### src/rtl/core_pkg.sv
// core_pkg: shared types and constants for the core pipeline.
// Holds the fetch state enum, instruction size and NOP word.
package core_pkg;

  typedef enum logic [2:0] {
    IDLE,
    DEMAND,
    PREF,
    PWAIT,
    DRAIN
  } fetch_state_t;

  localparam logic [31:0] INST_BYTES = 32'd4;
  localparam logic [31:0] NOP_WORD   = 32'h0;

  function automatic logic [31:0] align(
    input logic [31:0] a
  );
    return a & ~32'h3;
  endfunction

endpackage

### src/rtl/fetch_prefetch_buf.sv
// prefetch_buf: one-entry instruction buffer for fetch.
// Ports: fill/inval controls, fill addr/data, lookup addr -> hit, data.
import core_pkg::*;

module prefetch_buf (
  input  logic        clk,
  input  logic        rstn,
  input  logic        fill,
  input  logic        inval,
  input  logic [31:0] fill_addr,
  input  logic [31:0] fill_data,
  input  logic [31:0] look_addr,
  output logic        hit,
  output logic [31:0] data
);

  logic        valid;
  logic [31:0] addr;

  always_ff @(posedge clk) begin
    if (!rstn) begin
      valid <= 1'b0;
      addr  <= '0;
      data  <= NOP_WORD;
    end else if (fill) begin
      valid <= 1'b1;
      addr  <= fill_addr;
      data  <= fill_data;
    end else if (inval) begin
      valid <= 1'b0;
    end
  end

  assign hit = valid && (addr == look_addr);

endmodule

### src/rtl/fetch.sv
// fetch: instruction fetch stage with pc, imem req/ack and prefetch.
// Ports: enable/redirect in; done/pc/command out; imem req/addr/ack/rdata.
import core_pkg::*;

module fetch #(
  parameter logic [31:0] RESET_PC = 32'h0000_0000
) (
  input  logic        clk,
  input  logic        rstn,
  input  logic        enable,
  input  logic        redirect,
  input  logic [31:0] redirect_pc,
  output logic        done,
  output logic [31:0] pc,
  output logic [31:0] command,
  output logic        imem_req,
  output logic [31:0] imem_addr,
  input  logic        imem_ack,
  input  logic [31:0] imem_rdata
);

  fetch_state_t state, state_n;

  logic [31:0] seq_pc;
  logic [31:0] tgt, tgt_n;
  logic        disc, disc_n;
  logic [31:0] t_addr;
  logic        hit;
  logic [31:0] buf_data;

  logic        dlv;
  logic [31:0] dlv_addr;
  logic [31:0] dlv_data;
  logic        ld;
  logic [31:0] addr_n;
  logic        fill;
  logic        inval;

  assign t_addr   = redirect ? align(redirect_pc) : seq_pc;
  assign imem_req = (state != IDLE);

  prefetch_buf u_buf (
    .clk       (clk),
    .rstn      (rstn),
    .fill      (fill),
    .inval     (inval | dlv),
    .fill_addr (imem_addr),
    .fill_data (imem_rdata),
    .look_addr (t_addr),
    .hit       (hit),
    .data      (buf_data)
  );

  always_ff @(posedge clk) begin
    if (!rstn) state <= IDLE;
    else       state <= state_n;
  end

  always_comb begin
    state_n  = state;
    dlv      = 1'b0;
    dlv_addr = imem_addr;
    dlv_data = imem_rdata;
    ld       = 1'b0;
    addr_n   = imem_addr;
    tgt_n    = tgt;
    disc_n   = disc;
    fill     = 1'b0;
    inval    = 1'b0;
    unique case (state)
      IDLE: begin
        if (enable) begin
          if (hit) begin
            dlv      = 1'b1;
            dlv_addr = t_addr;
            dlv_data = buf_data;
            state_n  = PREF;
          end else begin
            inval   = 1'b1;
            ld      = 1'b1;
            addr_n  = t_addr;
            state_n = DEMAND;
          end
        end
      end
      DEMAND: begin
        if (imem_ack) begin
          dlv     = 1'b1;
          state_n = PREF;
        end
      end
      PREF: begin
        if (enable) begin
          if (t_addr == imem_addr) begin
            if (imem_ack) dlv     = 1'b1;
            else          state_n = PWAIT;
          end else begin
            tgt_n = t_addr;
            if (imem_ack) begin
              ld      = 1'b1;
              addr_n  = t_addr;
              state_n = DEMAND;
            end else begin
              // speculative data still in flight; drop it on arrival
              disc_n  = 1'b1;
              state_n = DRAIN;
            end
          end
        end else if (imem_ack) begin
          fill    = 1'b1;
          state_n = IDLE;
        end
      end
      PWAIT: begin
        if (imem_ack) begin
          dlv     = 1'b1;
          state_n = PREF;
        end
      end
      DRAIN: begin
        if (imem_ack && disc) begin
          disc_n  = 1'b0;
          ld      = 1'b1;
          addr_n  = tgt;
          state_n = DEMAND;
        end
      end
      default: state_n = IDLE;
    endcase
  end

  always_ff @(posedge clk) begin
    if (!rstn) begin
      seq_pc    <= RESET_PC;
      imem_addr <= '0;
      tgt       <= '0;
      disc      <= 1'b0;
      done      <= 1'b0;
      pc        <= '0;
      command   <= NOP_WORD;
    end else begin
      tgt  <= tgt_n;
      disc <= disc_n;
      done <= dlv;
      if (dlv) begin
        pc        <= dlv_addr;
        command   <= dlv_data;
        seq_pc    <= dlv_addr + INST_BYTES;
        imem_addr <= dlv_addr + INST_BYTES;
      end else if (ld) begin
        imem_addr <= addr_n;
      end
    end
  end

endmodule

### config.mk
export PLATFORM = ihp-sg13g2
export DESIGN_NAME = fetch
export DESIGN_NICKNAME = d
export VERILOG_FILES = /design/src/rtl/core_pkg.sv /design/src/rtl/fetch_prefetch_buf.sv /design/src/rtl/fetch.sv
export SDC_FILE = /design/constraint.sdc
export NUM_CORES = 1
export LEC_CHECK = 0
export ABC_CLOCK_PERIOD_IN_PS = 2900
export BUFFER_PORTS_ARGS = -buffer_cell sg13g2_buf_2
export CAP_MARGIN = 10
export CORE_UTILIZATION = 35
export DETAILED_ROUTE_END_ITERATION = 10
export GPL_ROUTABILITY_DRIVEN = 0
export GPL_TIMING_DRIVEN = 0
export PLACE_DENSITY = 0.57
export SLEW_MARGIN = 10
export SYNTH_ARGS = -nofsm -noshare
export SYNTH_HDL_FRONTEND = slang
export SYNTH_SLANG_ARGS = --single-unit
### constraint.sdc
create_clock -name clk -period 2.9 [get_ports clk]
set_input_delay 0.29 -clock clk [delete_from_list [all_inputs] [get_ports clk]]
set_output_delay 0.29 -clock clk [all_outputs]
set_load 0.005 [all_outputs]
==> run_results.csv, run 1 <==
group,metric,value,unit
sta,final-setup-viol-count,0,
clock_network,hold_buffers,0,
synthesis,synth_cell_types,35,
sta,fin_setup_tns,0,ns
floorplan,pin_count,167,
place,pre_cts_slack,-1.70,ns
power,vdd_drop_max,0.00620,V
clock_network,insertion_delay,0.30,ns
floorplan,die_y,303,µm
clock_network,clock_path_buffers,3,
final_layout,fill_cells,4424,
synthesis,yosysWarnings,1,
drt,drcViolationCount,0,
place,hpwl,65300,µm
grt,grt_max_degree,9,
grt,grt_antenna_before_repair,0,
power,leakage,2630,nW
sta,skew,0.0124,ns
place,dp.cells,2130,
power,power_density,279,nW/µm²
sta,drv_slew,0,
grt,grt_use_total,0.113,
clock_network,cts.clk_slew.worst_paths,0.03,ns
floorplan,die_x,303,µm
synthesis,ys_ff_latch,228,
drt,num_vias,13600,
floorplan,taps,0,
drt,viasPerCell,6.21,
setup_path,start_kind,"primary input",
final_layout,num_antenna_cells,0,
clock_network,cts_tree,"built",
setup_path,worst-r2r-cell-count,11,
synthesis,synth_seq_area_share,0.444,
clock_network,cts_buffers,38,
grt,grt_pass1_wl,114000,µm
grt,grt_overflow,0,
final_layout,final_cell_mix,"dfrbpq_1 (228), tiehi (228), buf_2 (219), nor2_1 (194), buf_1 (192)",
final_layout,num-nets-final,2250,
drt,wire_per_inst,37.2,µm
floorplan,initial_core_util,0.355,
floorplan,dieArea,91900,µm²
sta,period_share,0.969,
synthesis,synth_top_area_cell,"dfrbpq_1",
setup_path,criticalPathCategory,"in2reg",
setup_path,worstPathRequired,3.04,ns
setup_path,r2r_slack,0.16,ns
synthesis,syn_area_per_cell,15.4,µm²
floorplan,rows,70,
final_layout,drive_gt1_frac,0.143,
status,status,"completed",
sta,fmax,356,MHz
min_path,holdPathStages,3,
final_layout,syn2layout_area_growth,23.3,%
floorplan,core_region_area,70900,µm²
sta,worst_slack,0.0885,ns
synthesis,synthCells,1639,
clock_network,clkSinkCount,228,
sta,fin_crit,2.81,ns
sta,final-hold-violation-count,0,
sta,whs,0.170,ns
place,port_buffers,161,
setup_path,arrival,2.96,ns
drt,ant_nets,0,
grt,grt_pass1_vias,13500,
synthesis,syn-cell-area,25200,µm²
clock_network,cts.root.buffer_cell,"buf_8",
drt,totalWireLength,81200,µm
setup_path,cp_max_fo,8,
drt,drt_iter0_drc,1041,
synthesis,synthFlopType,"dfrbpq_1",
final_layout,finalNonFillerCells,2183,
min_path,hold_class,"in2reg",
synthesis,ys_top_cells_by_area,"dfrbpq_1 (44%), mux2_1 (8.1%), a21oi_1 (6.7%)",
drt,drt_pre_antenna_iters,5,
clock_network,cts_max_level,3,
synthesis,synth_top_area_frac,0.444,
job,cap_violations,0,
sta,drv_fanout,0,
sta,tightest_slew,0.844,ns
sta,max_slew_margin,0.663,
setup_path,worst_setup_path_end_kind,"flop",
==> state kept, by name, summed over array words and instances, names as in the netlist <==
register and count:
tgt 32, command 32, u_buf.addr 32, imem_addr 32, pc 32, seq_pc 30
done 1, u_buf.valid 1, disc 1, state 3, u_buf.data 32
==> cells by family after synthesis <==
group,after synthesis,share of synthesized area
AOI/OAI and AO/OA,301,0.114
xor gates and xnor gates,98,0.0565
buffers and inverters,222,0.0771
DFF,228,0.444
muxes,116,0.0839
other,1,0.000288
and+or+nand+nor,673,0.224
==> routing by layer <==
metal,routed length [µm],track usage,share of wire,vias to the layer above
Metal5,382,0,0.0047,-
Metal2,37600,0.261,0.46,6344
Metal1,-,-,-,6553
Metal3,37200,0.188,0.46,630
Metal4,6000,0.0102,0.074,33
==> area by class of cell <==
type / count / area, µm² / area share
clock buffer: 41 / 1660 / 0.0536
clock inverter: 1 / 10.9 / 0.000351
timing repair buffer: 276 / 2460 / 0.0793
inverter: 51 / 283 / 0.00913
buffer: 170 / 1670 / 0.0539
multi-input combinational: 1188 / 12100 / 0.390
sequential: 228 / 11200 / 0.360
tie: 228 / 1650 / 0.0533
==> where the power goes <==
group / internal, W / switching [W] / total (W)
sequential: 0.00448 / 0.0000672 / 0.00455
clock: 0.00183 / 0.00101 / 0.00285
combinational: 0.000515 / 0.000751 / 0.00127
total: 0.00683 / 0.00183 / 0.00866
==> path summary, 6_finish.rpt <==
path | start | endpoint
setup reg to reg | imem_addr[2] | seq_pc[23]
setup / recovery | redirect | imem_addr[22]
hold reg to reg | tgt[10] | tgt[10]
hold / removal | imem_rdata[17] | u_buf.data[17]
==> Yosys cell counts, types with 16 or more instances <==
cell type  instances
and2_1            23
xnor2_1           82
xor2_1            16
a21oi_1          186
nand2_1          162
a221oi_1          16
nand3_1           34
o21ai_1           80
dfrbpq_1         228
inv_1             50
mux2_1           112
nor3_1            91
nand2b_1          91
buf_2             33
buf_1            116
nor2_1           194
nand4_1           27
==> stage by stage <==
step                area, µm²  utilization  total power (W)
finish                  31000        0.438          0.00866
global route            31000        0.438          0.00891
CTS                     30900        0.436          0.00864
detailed placement      29000        0.409          0.00579
global placement        28300        0.399          0.00573
floorplan               26800            -          0.00529
==> what timing repair did <==
| item | 4_1_cts | 5_1_grt |
|---|---|---|
| setup buffers | 7 | 5 |
| gates resized for setup | 36 | 23 |
| endpoints found under the setup margin | 160 | 104 |
| pin swaps | 8 | 4 |
==> critical path: stages <==
cell	delay (ns)
buf_16	0.06
buf_8	0.11
buf_8	0.09
buf_2	0.15
buf_2	0.15
buf_2	0.16
nor4_1	0.17
a221oi_1	0.07
buf_2	0.13
nor4_1	0.26
and4_2	0.34
buf_2	0.17
buf_2	0.20
buf_2	0.19
buf_4	0.19
a21o_1	0.14
a221oi_1	0.05
No activity file was read; power rests on OpenSTA's default activity.
==> run 2: changes to the inputs <==
--- a/config.mk
+++ b/config.mk
@@ -8,7 +8,9 @@
 export ABC_CLOCK_PERIOD_IN_PS = 2900
 export BUFFER_PORTS_ARGS = -buffer_cell sg13g2_buf_2
 export CAP_MARGIN = 10
+export CORE_MARGIN = 24
 export CORE_UTILIZATION = 35
+export CTS_CLUSTER_SIZE = 8
 export DETAILED_ROUTE_END_ITERATION = 10
 export GPL_ROUTABILITY_DRIVEN = 0
 export GPL_TIMING_DRIVEN = 0
@@ -16,4 +18,5 @@
 export SLEW_MARGIN = 10
 export SYNTH_ARGS = -nofsm -noshare
 export SYNTH_HDL_FRONTEND = slang
+export SYNTH_HIERARCHICAL = 1
 export SYNTH_SLANG_ARGS = --single-unit
==> run_results.csv, run 2 <==
group,metric,value,unit
final_layout,finalNonFillerCells,2043,
place,pre_cts_slack,-2.00,ns
synthesis,ys_top_cells_by_area,"dfrbpq_1 (45%), mux2_1 (12%), a21oi_1 (4.3%)",
sta,drv_fanout,0,
sta,fin_crit,2.88,ns
clock_network,clock_path_buffers,3,
synthesis,syn-cell-area,25100,µm²
drt,wire_per_inst,38.6,µm
grt,grt_overflow,0,
clock_network,cts_buffers,38,
synthesis,syn_area_per_cell,17.0,µm²
place,dp.cells,1966,
grt,grt_max_degree,9,
setup_path,critPathMostFrequentCell,"buf_16",
min_path,holdPathStages,3,
synthesis,synthCells,1476,
synthesis,synth_cell_types,35,
synthesis,ys_ff_latch,228,
sta,fmax,347,MHz
setup_path,critPathMaxStageDelay,0.20,ns
grt,metal4_usage,0.0130,
grt,grt_use_metal3,0.176,
power,leakage,2630,nW
sta,rsz0062_at_grt,"yes",
clock_network,hold_buffers,0,
clock_network,clkSinkCount,228,
drt,metal3WireLength,37700,µm
synthesis,synth_top_area_cell,"dfrbpq_1",
sta,worst_slack,0.0159,ns
clock_network,cts_max_level,3,
synthesis,synthFlopType,"dfrbpq_1",
floorplan,initial_core_util,0.354,
final_layout,final_cell_mix,"dfrbpq_1 (228), tiehi (228), buf_2 (205), buf_1 (171), mux2_1 (163)",
drt,drt_iter0_drc,876,
place,hpwl,64000,µm
status,status,"completed",
setup_path,path_cells,"buf_16 -> buf_16 -> buf_8 -> buf_16 -> mux2_1 -> buf_8 -> xor2_1 -> nor4_2 -> nand3_1 -> nor3_2 -> buf_2 -> and4_1 -> nand4_1 -> buf_4 -> a221oi_1 -> buf_4 -> buf_16 -> buf_16 -> nand3_1 -> a221oi_1 -> o21ai_1 -> a221oi_1",
setup_path,r2r_slack,0.10,ns
drt,route.metal4.wl,5070,µm
synthesis,synth.top_cells.by_count,"dfrbpq_1 (228), mux2_1 (163), nor2_1 (131)",
setup_path,worst-r2r-cell-count,18,
grt,grt_use_total,0.101,
setup_path,worst_setup_path_end_kind,"flop",
clock_network,cts.clk_slew.worst_paths,0.03,ns
power,power_density,283,nW/µm²
drt,num_vias,12500,
min_path,min_to,"u_buf/data[15]",
min_path,hold_class,"in2reg",
sta,final-setup-viol-count,0,
grt,grt_use_metal2,0.222,
floorplan,pin_count,167,
synthesis,yosysWarnings,4,
drt,drt_pre_antenna_iters,5,
final_layout,multi_input_area,11800,µm²
sta,drv_slew,0,
grt,grt_pass1_wl,108000,µm
setup_path,cpMaxStageDelayCell,"and4_1",
floorplan,rows,70,
min_path,hold_start,"imem_rdata[15]",
sta,final-hold-violation-count,0,
setup_path,criticalPathCategory,"in2reg",
final_layout,syn2layout_area_growth,25.0,%
synthesis,synth_seq_area_share,0.446,
drt,wl_metal2,36100,µm
power,vdd_drop_max,0.0126,V
sta,whs,0.254,ns
setup_path,start_kind,"primary input",
power,power.total,0.00886,W
drt,totalWireLength,79000,µm
final_layout,num-nets-final,2110,
sta,max_slew_margin,0.835,
floorplan,taps,0,
sta,tightest_slew,0.413,ns
setup_path,cp_max_fo,8,
sta,period_share,0.995,
clock_network,insertion_delay,0.31,ns
final_layout,drive_gt1_frac,0.178,
setup_path,worstPathRequired,3.07,ns
synthesis,synth.most_common_cell,"dfrbpq_1",
setup_path,reg2reg_to,"imem_addr[18]",
grt,grt_antenna_before_repair,0,
sta,skew,0.0122,ns
setup_path,arrival,3.05,ns
job,cap_violations,0,
final_layout,regArea,11200,µm²
floorplan,core_region_area,70700,µm²
clock_network,cts_tree,"built",
drt,drcViolationCount,0,
drt,viasPerCell,6.11,
final_layout,fill_cells,4337,
clock_network,cts.root.buffer_cell,"buf_8",
floorplan,die_y,316,µm
setup_path,rr_startpoint,"seq_pc[30]",
floorplan,dieArea,99600,µm²
floorplan,die_x,316,µm
sta,fin_setup_tns,0,ns
drt,ant_nets,0,
place,port_buffers,161,
grt,top_usage_layer,"Metal2",
grt,grt_pass1_vias,12700,
final_layout,num_antenna_cells,0,
synthesis,synth_top_area_frac,0.446,
## run 2: cell count changes after synthesis, sizes merged, moves of 22 or more
cell,delta
nand2b,-70
a21oi,-66
mux2,+66
nor2,-63
and2,+62
nand2,-37
inv,-34
xnor2,-32
xor2,+28
o21ai,-22
## run 2: area by class of cell
class	instances	area share
tie cells	228	0.0528
clock inverters	1	0.000347
clock buffers	41	0.0531
plain buffers	152	0.0641
multi-input cells	1072	0.378
flip-flops and latches	228	0.356
repair buffers	304	0.0919
inverters	17	0.00301
## run 2: repair_timing
action / 4_1_cts / 5_1_grt
setup buffers: 10 / 30
resized for setup: 61 / 17
setup endpoints to repair: 162 / 95
pin swaps: 25 / 35
cloned: 0 / 0
## run 2: kinds of logic (layout without fill, tap and decap cells)
family | Yosys count | count (layout) | synth area share
AOI/OAI and AO/OA | 202 | 202 | 0.0777
xor gates and xnor gates | 94 | 94 | 0.0544
buffers and inverters | 174 | 515 | 0.0848
DFF | 228 | 228 | 0.446
muxes | 182 | 182 | 0.133
other | 2 | 228 | 0.000579
and+or+nand+nor | 594 | 594 | 0.204
## run 2: layer usage
layer	share of wire	up-vias
Metal5	0.0010	-
Metal4	0.064	13
Metal3	0.48	473
Metal2	0.46	5858
Metal1	-	6130
## run 2: where the power goes
part | total (W) | switching, W | internal (W)
sequential | 0.00466 | 0.000130 | 0.00453
combinational | 0.00134 | 0.000774 | 0.000566
clock | 0.00286 | 0.00103 | 0.00183
total | 0.00886 | 0.00193 | 0.00693
## run 2: worst max path at each step
stage | start | to | slack, ns | cells after the start
final | redirect | imem_addr[18] | 0.02 | 22
after global routing | redirect | imem_addr[18] | -0.04 | 22
after CTS | redirect | pc[7] | 0.005 | 23
after detailed placement | redirect | imem_addr[8] | -2.00 | 22
after global placement | redirect | imem_addr[8] | -0.66 | 16
after floorplan | redirect | imem_addr[25] | 0.24 | 18
## run 2: critical path, delay by kind of cell
| family | cells | cell delay (ns) |
|---|---|---|
| buffers and inverters | 10 | 0.95 |
| AND/OR/NAND/NOR | 6 | 0.88 |
| multiplexers | 1 | 0.17 |
| XOR/XNOR | 1 | 0.18 |
| AO/OA/AOI/OAI | 4 | 0.57 |
## run 2: stage by stage
stage / utilization / cell area, µm²
after floorplan: - / 26700
after global routing: 0.443 / 31300
after detailed placement: 0.409 / 28900
after global placement: 0.398 / 28200
final: 0.443 / 31300
after CTS: 0.438 / 31000
